**src/rtl/fifo_rd_pkg.sv**
```systemverilog
// Shared types for the FIFO read-side arbiter: FSM state encoding and burst counter width.
package fifo_rd_pkg;

    localparam int BURST_CNT_W = 4;

    typedef enum logic [1:0] {
        IDLE    = 2'd0,
        GRANT   = 2'd1,
        RELEASE = 2'd2
    } rd_state_e;

endpackage

```
**src/rtl/fifo_rd_arbiter_if.sv**
```systemverilog
// FIFO read-port bundle between the consumers' FIFO-side driver (master) and the arbiter (slave).
interface fifo_rd_arbiter_if #(
    parameter int NUM_REQ    = 4,
    parameter int DATA_WIDTH = 8
);
    logic [NUM_REQ-1:0]    req;
    logic                  empty;
    logic [DATA_WIDTH-1:0] rdata;
    logic                  r_en;
    logic [NUM_REQ-1:0]    gnt;
    logic [NUM_REQ-1:0]    rd_valid;
    logic [DATA_WIDTH-1:0] rd_data;
    logic                  busy;

    modport master (
        output req, empty, rdata,
        input  r_en, gnt, rd_valid, rd_data, busy
    );

    modport slave (
        input  req, empty, rdata,
        output r_en, gnt, rd_valid, rd_data, busy
    );
endinterface

```
**src/rtl/rr_pick.sv**
```systemverilog
// Combinational round-robin picker: first set request at or after rr_ptr_i, cyclically.
module rr_pick #(
    parameter int NUM_REQ = 4,
    parameter int IDX_W   = 2
) (
    input  logic [NUM_REQ-1:0] req_i,
    input  logic [IDX_W-1:0]   rr_ptr_i,
    output logic [NUM_REQ-1:0] grant_o,
    output logic [IDX_W-1:0]   idx_o,
    output logic               any_o
);
    logic [NUM_REQ-1:0] rot;
    logic [IDX_W-1:0]   off;

    // Modulo-NUM_REQ add; NUM_REQ need not be a power of two.
    function automatic logic [IDX_W-1:0] wrap_add(input logic [IDX_W-1:0] a,
                                                  input logic [IDX_W-1:0] b);
        logic [IDX_W:0] s;
        s = {1'b0, a} + {1'b0, b};
        if (s >= (IDX_W+1)'(NUM_REQ)) s = s - (IDX_W+1)'(NUM_REQ);
        return s[IDX_W-1:0];
    endfunction

    always_comb begin
        // NOTE: every always_comb output gets a default first so no path can infer a latch.
        rot = '0;
        for (int i = 0; i < NUM_REQ; i++) rot[i] = req_i[wrap_add(rr_ptr_i, IDX_W'(i))];
    end

    always_comb begin
        off = '0;
        for (int i = NUM_REQ - 1; i >= 0; i--) begin
            if (rot[i]) off = IDX_W'(i);
        end
    end

    assign any_o = |req_i;
    assign idx_o = wrap_add(rr_ptr_i, off);

    always_comb begin
        grant_o = '0;
        if (any_o) grant_o[idx_o] = 1'b1;
    end
endmodule

```
**src/rtl/fifo_rd_arbiter.sv**
```systemverilog
// Round-robin scheduler sharing one FIFO read port among NUM_REQ consumers.
// Define FIFO_RD_BURST_LIMIT_EN to cap each grant at BURST_MAX words; otherwise a grant runs until req drops or the FIFO empties.
module fifo_rd_arbiter
    import fifo_rd_pkg::*;
#(
    parameter int NUM_REQ    = 4,
    parameter int DATA_WIDTH = 8,
    parameter int BURST_MAX  = 4,
    parameter int IDX_W      = 2
) (
    input  logic               rclk,
    input  logic               rrst_n,
    fifo_rd_arbiter_if.slave   bus
);
    if (NUM_REQ < 2 || NUM_REQ > 8 || BURST_MAX < 1 || BURST_MAX > 15) begin : g_bad_param
        $error("fifo_rd_arbiter: NUM_REQ must be 2..8 and BURST_MAX 1..15");
    end

    rd_state_e             state_q;
    logic [NUM_REQ-1:0]    gnt_q;
    logic [NUM_REQ-1:0]    rd_valid_q;
    logic [DATA_WIDTH-1:0] rd_data_q;
    logic [IDX_W-1:0]      g_idx_q;
    logic [IDX_W-1:0]      rr_ptr_q;

    logic [NUM_REQ-1:0]    pick_gnt;
    logic [IDX_W-1:0]      pick_idx;
    logic                  pick_any;
    logic                  r_en;
    logic                  burst_ok;
    logic                  burst_done;

    rr_pick #(
        .NUM_REQ (NUM_REQ),
        .IDX_W   (IDX_W)
    ) u_rr_pick (
        .req_i    (bus.req),
        .rr_ptr_i (rr_ptr_q),
        .grant_o  (pick_gnt),
        .idx_o    (pick_idx),
        .any_o    (pick_any)
    );

`ifdef FIFO_RD_BURST_LIMIT_EN
    localparam logic [BURST_CNT_W-1:0] BURST_LIM = BURST_CNT_W'(BURST_MAX);

    logic [BURST_CNT_W-1:0] burst_cnt_q;
    logic [BURST_CNT_W-1:0] burst_cnt_d;

    always_comb begin
        burst_cnt_d = burst_cnt_q;
        if (r_en && burst_cnt_q != BURST_LIM) burst_cnt_d = burst_cnt_q + BURST_CNT_W'(1);
    end

    assign burst_ok   = (burst_cnt_q < BURST_LIM);
    // Leave on the read that fills the quota so no idle GRANT cycle is wasted.
    assign burst_done = (burst_cnt_d == BURST_LIM);
`else
    assign burst_ok   = 1'b1;
    assign burst_done = 1'b0;
`endif

    // Empty gates the read in the same cycle, so the FIFO is never read while empty.
    assign r_en = (state_q == GRANT) & bus.req[g_idx_q] & ~bus.empty & burst_ok;

    always_ff @(posedge rclk or negedge rrst_n) begin
        if (!rrst_n) begin
            state_q     <= IDLE;
            gnt_q       <= '0;
            g_idx_q     <= '0;
            rr_ptr_q    <= '0;
            rd_valid_q  <= '0;
            rd_data_q   <= '0;
`ifdef FIFO_RD_BURST_LIMIT_EN
            burst_cnt_q <= '0;
`endif
        end else begin
            // NOTE: state uses non-blocking assignments so every register samples pre-edge values.
            rd_data_q  <= bus.rdata;
            rd_valid_q <= r_en ? gnt_q : '0;
            case (state_q)
                IDLE: begin
                    if (pick_any && !bus.empty) begin
                        gnt_q   <= pick_gnt;
                        g_idx_q <= pick_idx;
                        state_q <= GRANT;
                    end
                end
                GRANT: begin
`ifdef FIFO_RD_BURST_LIMIT_EN
                    burst_cnt_q <= burst_cnt_d;
`endif
                    if (!r_en || burst_done) begin
                        gnt_q   <= '0;
`ifdef FIFO_RD_BURST_LIMIT_EN
                        burst_cnt_q <= '0;
`endif
                        state_q <= RELEASE;
                    end
                end
                RELEASE: begin
                    rr_ptr_q <= (g_idx_q == IDX_W'(NUM_REQ - 1)) ? '0 : g_idx_q + IDX_W'(1);
                    state_q  <= IDLE;
                end
                default: state_q <= IDLE;
            endcase
        end
    end

    assign bus.r_en     = r_en;
    assign bus.gnt      = gnt_q;
    assign bus.rd_valid = rd_valid_q;
    assign bus.rd_data  = rd_data_q;
    assign bus.busy     = (state_q != IDLE);
endmodule

```
**src/flat_wrapper.sv**
```systemverilog
// flat-port wrapper written by rule: the top's interface ports become plain ports
module fifo_rd_arbiter_flat import fifo_rd_pkg::*;
#(
    parameter int NUM_REQ    = 4,
    parameter int DATA_WIDTH = 8,
    parameter int BURST_MAX  = 4,
    parameter int IDX_W      = 2
)
  (rclk, rrst_n, bus_req, bus_empty, bus_rdata, bus_r_en, bus_gnt, bus_rd_valid, bus_rd_data, bus_busy);
  fifo_rd_arbiter_if #(.NUM_REQ(NUM_REQ), .DATA_WIDTH(DATA_WIDTH)) bus_i ();
  input  logic rclk;
  input  logic rrst_n;
  input wire logic [$bits(bus_i.req)-1:0] bus_req;
  input wire logic [$bits(bus_i.empty)-1:0] bus_empty;
  input wire logic [$bits(bus_i.rdata)-1:0] bus_rdata;
  output wire logic [$bits(bus_i.r_en)-1:0] bus_r_en;
  output wire logic [$bits(bus_i.gnt)-1:0] bus_gnt;
  output wire logic [$bits(bus_i.rd_valid)-1:0] bus_rd_valid;
  output wire logic [$bits(bus_i.rd_data)-1:0] bus_rd_data;
  output wire logic [$bits(bus_i.busy)-1:0] bus_busy;
  assign bus_i.req = bus_req;
  assign bus_i.empty = bus_empty;
  assign bus_i.rdata = bus_rdata;
  assign bus_r_en = bus_i.r_en;
  assign bus_gnt = bus_i.gnt;
  assign bus_rd_valid = bus_i.rd_valid;
  assign bus_rd_data = bus_i.rd_data;
  assign bus_busy = bus_i.busy;
  fifo_rd_arbiter #(.NUM_REQ(NUM_REQ), .DATA_WIDTH(DATA_WIDTH), .BURST_MAX(BURST_MAX), .IDX_W(IDX_W)) u_core (.rclk(rclk), .rrst_n(rrst_n), .bus(bus_i));
endmodule
```
**config.mk**
```make
export PLATFORM = ihp-sg13g2
export DESIGN_NAME = fifo_rd_arbiter_flat
export DESIGN_NICKNAME = d
export VERILOG_FILES = /design/src/rtl/fifo_rd_pkg.sv /design/src/rtl/fifo_rd_arbiter_if.sv /design/src/rtl/rr_pick.sv /design/src/rtl/fifo_rd_arbiter.sv /design/src/flat_wrapper.sv
export SDC_FILE = /design/constraint.sdc
export NUM_CORES = 1
export LEC_CHECK = 0
export ABC_AREA = 1
export BUFFER_PORTS_ARGS = -buffer_cell sg13g2_buf_2
export CAP_MARGIN = 20
export CELL_PAD_IN_SITES_DETAIL_PLACEMENT = 1
export CELL_PAD_IN_SITES_GLOBAL_PLACEMENT = 2
export CORE_ASPECT_RATIO = 1.5
export CORE_MARGIN = 20
export CORE_UTILIZATION = 33
export DETAILED_ROUTE_END_ITERATION = 12
export GPL_ROUTABILITY_DRIVEN = 0
export HOLD_SLACK_MARGIN = 0.15
export MAX_ROUTING_LAYER = Metal4
export PLACE_DENSITY = 0.89
export SLEW_MARGIN = 20
export SYNTH_ARGS = -nofsm -noshare
export SYNTH_HDL_FRONTEND = slang
export SYNTH_HIERARCHICAL = 1
export SYNTH_SLANG_ARGS = --single-unit
```
**constraint.sdc**
```tcl
create_clock -name rclk -period 1.3 [get_ports rclk]
set_input_delay 0.325 -clock rclk [delete_from_list [all_inputs] [get_ports rclk]]
set_output_delay 0.325 -clock rclk [all_outputs]
set_load 0.005 [all_outputs]
```
# Yosys cells after proc, flatten, opt, wreduce, memory -nomap -nowiden
# Index checks and enable logic that the tools add are counted.
# classes
eq_ne	5
muxes	29
magnitude_cmp	12
reduce_logical	10
n_bitwise	3
addsub	10
# op_table
op	count
$mux 2	12
$lt 2x3->1 const B	6
$ge 3x3->1 const B	4
$mux 4	3
$bmux 1 s2	5
$sub 2x1->2 const B	5
$pmux 4 s2	1
$add 2x2->3 const B	2
$mux 1	6
$reduce_and 2->1	3
$eq 2x2->1 const B	2
$pmux 2 s2	1
$reduce_bool 2->1	2
$reduce_or 4->1	1
$add 2x1->3 const B	1
$add 2x2->3	1
$ge 2x3->1 const B	1
$add 2x1->2 const B	1
$and 1x1->1	2
$demux 1 s2	1
$eq 2x1->1 const B	1
$ge 2x1->1 const B	1
$logic_and 1x1->1	2
$logic_not 2->1	1
other kinds (4)	4
# word_totals
elab_cells	75
input_bits	15
regBits	22

# Depth between registers and ports, before layout
# Gate-level depths: netlist of run 1.
# depth
depth_word	19
ltp_mapped	15
depth_no_buf	15

# By module
# Netlist of run 1, hierarchy kept.
# by_module_without_submodules
module	cells_each	n_inst	seq_area_each_um2	area_each_um2
fifo_rd_arbiter	78	1	1077.8	1551.3
rr_pick	74	1	0.0	627.8

# Worst setup path before layout of run 1
# No wires, ideal clock.
# synth_timing
path_kind	input port to flip-flop
from	input port bus_req[1]
to	register u_core.gnt_q[2] (netlist: u_core/bus.gnt[2])
required_ns	1.181
arrival_ns	1.057
stages	14
path_buffers	0
slack_ns	0.123
cell_sequence	nand2_1 nand2_1 nand2_1 nand2_1 nor2_2 nand2_2 nand2_1 nand2_2 nand2_1 nand2_1 nor2_2 nor2b_1 nor2_1 nand2_1
# synth_between
elab_chain_cells	16
word_cells_on_any_way	33
# synth_rtl
element	line	source
start: declaration	flat_wrapper.sv:13	input wire logic [$bits(bus_i.req)-1:0] bus_req;
$bmux 1 s2	rr_pick.sv:27	for (int i = 0; i < NUM_REQ; i++) rot[i] = req_i[wrap_add(rr_ptr_i, IDX_W'(i))];
$mux 1 (implied by the code)	rr_pick.sv:27	
$mux 2 (4 in series)	rr_pick.sv:33	if (rot[i]) off = IDX_W'(i);
$add 2x2->3	rr_pick.sv:19	s = {1'b0, a} + {1'b0, b};
$ge 3x3->1 or $sub 2x1->2 (tied branches)	rr_pick.sv:20	if (s >= (IDX_W+1)'(NUM_REQ)) s = s - (IDX_W+1)'(NUM_REQ);
$mux 2	rr_pick.sv:20	
$lt 2x3->1 (implied by the code) or $ge 2x1->1 (tied branches)	rr_pick.sv:42	if (any_o) grant_o[idx_o] = 1'b1;
$logic_and 1x1->1 (implied by the code)	rr_pick.sv:42	
$mux 1 (implied by the code)	rr_pick.sv:42	
$demux 1 s2	rr_pick.sv:42	
$mux 4 *	rr_pick.sv:42	
via u_core.pick_gnt[2]	fifo_rd_arbiter.sv:26	logic [NUM_REQ-1:0] pick_gnt;
$mux 4 *	fifo_rd_arbiter.sv:83	if (pick_any && !bus.empty) begin
$pmux 4 s2 *	fifo_rd_arbiter.sv:81	case (state_q)
end signal: assignment	fifo_rd_arbiter.sv:84	gnt_q <= pick_gnt;
end: declaration	fifo_rd_arbiter.sv:20	logic [NUM_REQ-1:0] gnt_q;
# Mark *: on every way through the listed nets, which the timed path passes. The rest lies on a longest branch. The select of a mux whose other input is x is not followed.
# A chain may end at the register's enable or synchronous reset.

# Worst setup path in the final report of run 1
# layout_timing
from	register u_core.rr_ptr_q[0]
to	register u_core.gnt_q[1] (netlist: u_core/bus.gnt[1])
# layout_between
elab_chain_cells	19
word_cells_on_any_way	39
# layout_rtl
element	line	source
start: declaration	fifo_rd_arbiter.sv:24	logic [IDX_W-1:0] rr_ptr_q;
start signal: assignment	fifo_rd_arbiter.sv:102	rr_ptr_q <= (g_idx_q == IDX_W'(NUM_REQ - 1)) ? '0 : g_idx_q + IDX_W'(1);
$add 2x2->3	rr_pick.sv:19	
$ge 3x3->1 or $sub 2x1->2 (tied branches)	rr_pick.sv:20	
$mux 2	rr_pick.sv:20	
$bmux 1 s2	rr_pick.sv:27	
$mux 1 (implied by the code)	rr_pick.sv:27	
$mux 2 (4 in series)	rr_pick.sv:33	
$add 2x2->3 *	rr_pick.sv:19	
$ge 3x3->1 or $sub 2x1->2 (tied branches)	rr_pick.sv:20	
[1 not listed]	n/a	
via u_core.pick_idx[0]	fifo_rd_arbiter.sv:27	logic [IDX_W-1:0] pick_idx;
$lt 2x3->1 (implied by the code) or $ge 2x1->1 (tied branches)	rr_pick.sv:42	
$logic_and 1x1->1 (implied by the code)	rr_pick.sv:42	
$mux 1 (implied by the code)	rr_pick.sv:42	
$demux 1 s2 *	rr_pick.sv:42	
$mux 4 *	rr_pick.sv:42	
via u_core.pick_gnt[1]	fifo_rd_arbiter.sv:26	
$mux 4 *	fifo_rd_arbiter.sv:83	
$pmux 4 s2 *	fifo_rd_arbiter.sv:81	
# Marked as above.

==> results.yml, run 1 <==
floorplanning:
  io_pins: 33
  die_h_um: 139.5
  start_util_pct: 35.07
  core-area_um2: 6214
  die_w_um: 106.4
  dieArea_um2: 14840
  nWellTaps: 0
  placementRows: 25
drt:
  dr.pass1.iters: 4
  drt-total-wl_um: 4731
  routed-via-count: 1130
  metal3_length_um: 1760
  wl_metal2_um: 2915
  drt_first_iter_violations: 69
  ant_nets: 0
  routed_via_density: 5.256
  wire_per_inst_um: 22.00
  post-route-drc-count: 0
  wl_metal4_um: 55
cells_and_area:
  fin_nets: 230
  syn2layout_area_growth_pct: 27.48
  stdcell_count: 215
  post-route-cell-area_um2: 2778
  drive_gt1_share_pct: 33.95
  final_common_cell: "nand2_1"
  final_cell_mix: "nand2_1 (44), buf_2 (33), buf_1 (23), dfrbpq_1 (20), nand2_2 (17)"
  num_antenna_cells: 0
global_routing:
  grt_pass1_wl_um: 7444
  grt_max_degree: 9
  grt_pass1_vias: 1138
  gr-usage-all-layers_pct: 6.449
  antenna_found_initial: 0
  grt-ovfl-total: 0
place:
  io_buffers: 32
  dpl_cell_area_um2: 2609
  placed_cells: 206
  hpwl_um: 3926
  post-place-ws_ps: -97.05
synth:
  ys_types: 19
  synthesis.area_um2: 2179
  synth_flop_cell: "dfrbpq_1"
  yosysTopAreaCellShare_pct: 49.46
  ys_ff_latch: 22
  yosysTopAreaCell: "dfrbpq_1"
  synth_cells: 152
  synth_area_per_cell_um2: 14.34
  synth_area_leaders: "dfrbpq_1 (49%), nand2_1 (16%), nand2_2 (6.5%)"
  yosysWarnings: 5
  yosysSeqAreaShare_pct: 49.46
  syn-num-nets: 167
clock_tree:
  cts_max_level: 2
  clkLatencyLatePin_ps: 190
  cts_buffers: 5
  clkSlewWorstSetupHoldPaths_ps: 40
  numClockSinks: 22
  cts_tree: "done"
  clockBufferDepth: 2
  cts_root_buf: "buf_4"
sta:
  slew_headroom_pct: 91.60
  worstMarginPinSlew_ps: 210.7
  hold_viol_final: 0
  setup_tns_ps: -111.9
  fmax_mhz: 747.8
  post-route-period-util_pct: 102.9
  fin_hold_ws_ps: 218.6
  rsz0062_at_grt: "true"
  setup_slack_ps: -37.31
  fin_crit_ps: 1337
  skew_ps: 0.7115
  fanout_violations: 0
  drv_slew: 0
  setup_viol: 4
worst_setup_path:
  worstPathArrival_ps: 1410
  critPathKind: "register to register"
  crit_required_ps: 1380
  critPathLaunchType: "register"
  crit_path_end_kind: "register"
  crit_slowest_cell: "dfrbpq_2"
  slowest_delay_ps: 250
  crit_chain: "buf_8 > xnor2_1 > nand2_1 > nand2_2 > inv_2 > nand2_2 > nand2_2 > xnor2_1 > nand2_2 > nor2_2 > nor2b_2 > nor2_1 > nand2_1"
  critPathMaxFanout: 5
  cp_common_cell: "nand2_2"
flow_run:
  maxCapViolCount: 0
power:
  irDropWorstVdd_mv: 7.753
  power_density_nw_per_um2: 1071
  power.leakage_nw: 201.3
run_status:
  status: "finished with violations"
  violations: "negative setup slack"
min_path:
  min_path_type: "input pin to register"
[per-stage QoR]
step,utilization (%),total power (W)
after floorplan,-,0.002138
after global placement,41.99,0.002470
after detailed placement,41.99,0.002530
after CTS,44.06,0.002893
after global routing,44.70,0.003201
final,44.70,0.002976
[layer usage]
layer,track usage (%),vias up,share of wire (%)
Metal5,-,-,0
Metal4,0,0,1.2
Metal2,13.92,507,62
Metal3,5.656,16,37
Metal1,-,607,-
[registers in the layout (all words and copies together) (netlist names)]
| register | cells |
|---|---|
| u_core/rr_ptr_q | 2 |
| u_core/bus.rd_data | 8 |
| u_core/bus.gnt | 4 |
| u_core/state_q | 2 |
| u_core/bus.rd_valid | 4 |
| u_core/g_idx_q | 2 |
[report_power, final]
group / switching, W / total [W] / internal (W)
logic: 0.000762 / 0.00146 / 0.000696
clock network: 0.000148 / 0.000294 / 0.000146
registers: 0.000109 / 0.00122 / 0.00111
[critical path, delay by kind of cell, from the launching register on]
family                 cells  cell delay, ps
flip-flops                 1             250
buffers and inverters      2             130
AND/OR/NAND/NOR            9             590
XOR/XNOR                   2             240
[worst paths after layout]
path / startpoint / end / slack (ps) / depth (start not counted)
max: u_core/rr_ptr_q[0] / u_core/bus.gnt[1] / -40 / 13
min: bus_rdata[7] / u_core/bus.rd_data[7] / 220 / 1
max reg2reg: u_core/rr_ptr_q[0] / u_core/bus.gnt[1] / -40 / 13
min reg2reg: u_core/bus.gnt[1] / u_core/bus.rd_valid[1] / 310 / 2
max in group asynchronous: rrst_n / u_core/bus.rd_data[5] / 660 / 2
min in group asynchronous: rrst_n / u_core/state_q[0] / 360 / 1
[cell usage after synthesis (3+ instances only)]
cell type and n:
nor2_1 13, dfrbpq_1 22, inv_1 14, nand2_1 48
inv_2 3, xnor2_1 3, nor2b_1 9, nor2_2 4
nand2_2 13, a21oi_1 4, nand3_1 11
[layout make-up]
class	instances	area, um2
Fill cell	490	3436
Sequential cell	22	1081
Multi-Input combinational cell	110	987.0
Timing Repair Buffer	58	513.5
Inverter	18	112.5
Clock buffer	5	72.58
Clock inverter	2	10.89
[logic make-up after synthesis]
kind of cell,Yosys count,synth area share (%)
DFF,22,49.46
and+or+nand+nor,100,38.22
AOI/OAI and AO/OA,5,2.082
buffers and inverters,20,6.744
muxes,1,0.8326
xor gates and xnor gates,4,2.664
[what timing repair did]
action,in CTS,in global routing
pin swaps,4,6
setup buffers,1,1
hold buffers,0,0
resized for setup,6,9
setup endpoints to repair,5,5
Power figures use the tool's default switching activity.
==> run 2: changes to the inputs <==
SKIP_CTS_REPAIR_TIMING = 1   (was not set)
==> run 2 against run 1 <==
  * The flow still finishes with violations (negative setup slack)
  * Via count is 0.71% higher
  * Count of clock-buffer cells in the layout did not move
  * Sequential cell count is the same
  * Sequential power about the same
  * Routed wire length up 0.97%
  * Final cell count decreased by 0.47%
  * Die area stayed put
==> results.yml, run 2 (same netlist as run 1, synthesis figures left out) <==
worst_setup_path:
  worstPathArrival_ps: 1420
  critPathKind: "register to register"
  r2r_start: "u_core/rr_ptr_q[0]"
  r2r_slack_ps: -40
  slowest_delay_ps: 250
  crit_required_ps: 1380
  crit_path_end_kind: "register"
  cp_common_cell: "nand2_2"
  critPathMaxFanout: 5
  endpoint: "u_core/bus.gnt[1]"
  reg2reg_to: "u_core/bus.gnt[1]"
  critPathLaunchType: "register"
  crit_slowest_cell: "dfrbpq_2"
  crit_chain: "buf_8 > xnor2_1 > nand2_1 > nand2_1 > nand2_2 > nand2_2 > nand2_2 > xnor2_1 > nand2_2 > nor2_2 > nor2b_2 > nor2_1 > nand2_1"
  crit_start: "u_core/rr_ptr_q[0]"
  r2r_cells: 13
power:
  power_density_nw_per_um2: 1069
  power.leakage_nw: 202.5
  irDropWorstVdd_mv: 7.324
place:
  hpwl_um: 3926
  dpl_cell_area_um2: 2609
  placed_cells: 206
  post-place-ws_ps: -97.05
  io_buffers: 32
sta:
  skew_ps: 1.734
  setup_viol: 4
  fanout_violations: 0
  worstMarginPinSlew_ps: 218.1
  post-route-period-util_pct: 103.3
  setup_slack_ps: -42.98
  hold_viol_final: 0
  fmax_mhz: 744.6
  fin_crit_ps: 1343
  drv_slew: 0
  rsz0062_at_grt: "true"
  slew_headroom_pct: 91.30
  setup_tns_ps: -110.8
drt:
  metal3_length_um: 1784
  post-route-drc-count: 0
  routed-via-count: 1138
  wl_metal4_um: 68
  drt_first_iter_violations: 63
  dr.pass1.iters: 4
  drt-total-wl_um: 4777
  wl_metal2_um: 2923
  wire_per_inst_um: 22.32
  ant_nets: 0
  routed_via_density: 5.318
cells_and_area:
  stdcell_count: 214
  final_cell_mix: "nand2_1 (44), buf_2 (33), buf_1 (22), dfrbpq_1 (20), nand2_2 (17)"
  fin_nets: 229
  largest_reg_flops: 8
  final_common_cell: "nand2_1"
  syn2layout_area_growth_pct: 27.31
  drive_gt1_share_pct: 34.58
  post-route-cell-area_um2: 2774
  n_fill_cell: 487
  num_antenna_cells: 0
run_status:
  violations: "negative setup slack"
  status: "finished with violations"
min_path:
  holdCritStartpoint: "bus_rdata[7]"
  min_path_type: "input pin to register"
clock_tree:
  cts_tree: "done"
  cts_buffers: 5
  numClockSinks: 22
  clockBufferDepth: 2
  cts_max_level: 2
  cts_root_buf: "buf_4"
  clkLatencyLatePin_ps: 190
  clkSlewWorstSetupHoldPaths_ps: 40
global_routing:
  grt_pass1_wl_um: 7300
  grt_pass1_vias: 1120
  grt-ovfl-total: 0
  grt_max_degree: 9
  gr-usage-all-layers_pct: 6.321
  antenna_found_initial: 0
floorplanning:
  die_w_um: 106.4
  start_util_pct: 35.07
  io_pins: 33
  dieArea_um2: 14840
  nWellTaps: 0
  die_h_um: 139.5
  core-area_um2: 6214
  placementRows: 25
flow_run:
  maxCapViolCount: 0
run 2: how the worst min path moves through the flow:
stage                        endpoint  slack [ps]  cells after the start
4_1_cts         u_core/bus.rd_data[5]         210                      1
3_5_place_dp   u_core/bus.rd_valid[1]         300                      2
3_3_place_gp   u_core/bus.rd_valid[1]         290                      2
6_report        u_core/bus.rd_data[7]         220                      1
2_1_floorplan  u_core/bus.rd_valid[0]         280                      2
5_1_grt         u_core/bus.rd_data[0]         200                      1
run 2: area by class of cell:
type	instances	area, um2	share of cell area (%)
multi-input combinational	110	990.7	35.71
sequential	22	1081	38.98
inverter	18	112.5	4.055
clock inverter	2	10.89	0.3924
clock buffer	5	72.58	2.616
timing repair buffer	57	506.2	18.25
run 2: routing by layer:
metal / global-route usage [%] / part of all wire, % / vias to the layer above
Metal3: 5.480 / 37 / 17
Metal4: 0 / 1.4 / 0
Metal5: - / 0 / -
Metal2: 13.72 / 61 / 516
Metal1: - / - / 605
run 2: power by group:
part,internal [W],switching [W]
Sequential,0.00111,0.000108
Combinational,0.000684,0.000766
Clock,0.000146,0.000148
Total,0.00194,0.00102
run 2: critical path: cells and delay by family (launching register included):
family	cells	cell delay, ps
XOR/XNOR	2	230
flip-flops	1	250
AND/OR/NAND/NOR	10	640
buffers and inverters	1	100
run 2: metrics by stage:
| step | total power, W | utilization [%] | hold WS (ps) |
|---|---|---|---|
| floorplan | 0.002138 | - | 283.8 |
| global placement | 0.002470 | 41.99 | 293.4 |
| detailed placement | 0.002530 | 41.99 | 301.9 |
| CTS | 0.002824 | 43.33 | 213.4 |
| global route | 0.003184 | 44.64 | 200.2 |
| finish | 0.002967 | 44.64 | 218.5 |
==> run 3: changes to the inputs <==
REMOVE_ABC_BUFFERS = 1   (was not set)
==> run 3 against run 2 <==
  * Register-to-register slack barely moved
  * Global-route usage fell by 0.11 points
  * Clock skew barely moved
  * Worst setup slack improved by 4.2 ps
  * Count of clock-buffer cells in the layout did not move
  * Largest cell class unchanged
  * Design area fell by 0.98%
  * The flow still finishes with violations (negative setup slack)
  * Critical path depth fell by 1
  * Maximum frequency rose by 0.31%
==> results.yml, run 3 (same netlist as run 1, synthesis figures left out) <==
sta:
  setup_viol: 4
  fmax_mhz: 747.0
  fin_crit_ps: 1339
  post-route-period-util_pct: 103.0
  rsz0062_at_grt: "true"
  slew_headroom_pct: 87.15
  drv_slew: 0
  fanout_violations: 0
  worstMarginPinSlew_ps: 322.2
  setup_slack_ps: -38.78
  hold_viol_final: 0
  skew_ps: 2.137
cells_and_area:
  num_antenna_cells: 0
  utilization_pct: 44.20
  drive_gt1_share_pct: 34.58
  multi_input_area_um2: 994.3
  final_cell_mix: "nand2_1 (40), buf_2 (34), buf_1 (23), nand2_2 (21), dfrbpq_1 (20)"
  post-route-cell-area_um2: 2747
  syn2layout_area_growth_pct: 26.06
  final_common_cell: "nand2_1"
  regArea_um2: 1081
  largest_reg_flops: 8
  fin_nets: 229
  n_fill_cell: 475
global_routing:
  grt_pass1_wl_um: 7185
  grt_max_degree: 9
  grt_pass1_vias: 1104
  antenna_found_initial: 0
  gr-usage-all-layers_pct: 6.213
  grt-ovfl-total: 0
drt:
  post-route-drc-count: 0
  dr.pass1.iters: 4
  routed_via_density: 5.037
  drt-total-wl_um: 4803
  ant_nets: 0
  routed-via-count: 1078
  drt_first_iter_violations: 61
  wire_per_inst_um: 22.44
clock_tree:
  cts_buffers: 5
  clkSlewWorstSetupHoldPaths_ps: 40
  cts_root_buf: "buf_4"
  cts_tree: "done"
  cts_max_level: 2
  clockBufferDepth: 2
  clkLatencyLatePin_ps: 190
  numClockSinks: 22
worst_setup_path:
  reg2reg_to: "u_core/bus.gnt[1]"
  r2r_slack_ps: -40
  crit_required_ps: 1370
  worstPathArrival_ps: 1410
  critPathMaxFanout: 8
  r2r_cells: 12
  crit_path_end_kind: "register"
  critPathKind: "register to register"
  r2r_start: "u_core/rr_ptr_q[0]"
  critPathLaunchType: "register"
place:
  hpwl_um: 4122
  io_buffers: 32
  dpl_cell_area_um2: 2600
run_status:
  status: "finished with violations"
  violations: "negative setup slack"
power:
  total_power_w: 0.002934
  irDropWorstVdd_mv: 6.026
  power_density_nw_per_um2: 1068
  power.leakage_nw: 207.5
flow_run:
  maxCapViolCount: 0
floorplanning:
  start_util_pct: 35.07
  placementRows: 25
  die_h_um: 139.5
  io_pins: 33
  die_w_um: 106.4
  core-area_um2: 6214
  nWellTaps: 0
  dieArea_um2: 14840
min_path:
  min_path_cells: 1
  min_path_type: "input pin to register"
  holdPathEnd: "u_core/bus.rd_data[5]"
  holdCritStartpoint: "bus_rdata[5]"
[run 3: cell types whose count changed in the layout (fill, tap and decap cells not counted)]
cell | before | now
nand2_1 | 44 | 40
nand2_2 | 17 | 21
nor2b_1 | 6 | 9
nor2b_2 | 4 | 1
buf_8 | 2 | 0
buf_1 | 22 | 23
buf_2 | 33 | 34
[run 3: routing by layer]
metal	GRT usage [%]	vias to the layer above	wire length, um
Metal5	-	-	0
Metal4	0.2260	0	140
Metal3	6.033	20	1837
Metal2	12.43	455	2825
Metal1	-	603	-
[run 3: power by group]
part / switching, W / internal (W)
clock network: 0.000141 / 0.000146
registers: 0.000104 / 0.00111
logic: 0.000803 / 0.000625
total: 0.00105 / 0.00189
[run 3: cell type report]
cell class | count | share of cell area (%)
timing repair buffer | 57 | 17.31
clock inverter | 2 | 0.3963
inverter | 18 | 4.095
multi-input combinational | 110 | 36.20
clock buffer | 5 | 2.642
sequential | 22 | 39.37
[run 3: worst max-delay path by stage]
| stage | slack (ps) | cells after the start | startpoint | end |
|---|---|---|---|---|
| 6_report | -40 | 12 | u_core/rr_ptr_q[0] | u_core/bus.gnt[1] |
| 5_1_grt | -150 | 12 | u_core/rr_ptr_q[0] | u_core/bus.gnt[1] |
| 4_1_cts | -110 | 12 | u_core/rr_ptr_q[0] | u_core/bus.gnt[0] |
| 3_5_place_dp | -130 | 16 | bus_req[0] | u_core/bus.gnt[0] |
| 3_3_place_gp | -60 | 16 | bus_req[2] | u_core/bus.gnt[2] |
| 2_1_floorplan | 40 | 15 | u_core/rr_ptr_q[0] | u_core/bus.gnt[2] |
[run 3: critical path, stage by stage, from the launching register on]
cell	delay [ps]
dfrbpq_2	250
xor2_1	200
nand2_1	110
nand2_2	60
inv_2	30
nand2_2	40
nand2_2	70
xnor2_1	130
nand2_2	90
nor2_2	50
nor2b_1	100
nor2_1	50
nand2_1	40
[run 3: through the flow]
| step | setup TNS (ps) | instances | hold slack (ps) | worst slack, ps |
|---|---|---|---|---|
| floorplan | 0 | 150 | 283.8 | 38.11 |
| global placement | -206.6 | 205 | 292.9 | -58.00 |
| detailed placement | -584.2 | 205 | 297.9 | -128.7 |
| CTS | -442.8 | 212 | 218.2 | -106.9 |
| global route | -659.6 | 214 | 203.5 | -148.6 |
| finish | -91.75 | 214 | 223.9 | -38.78 |
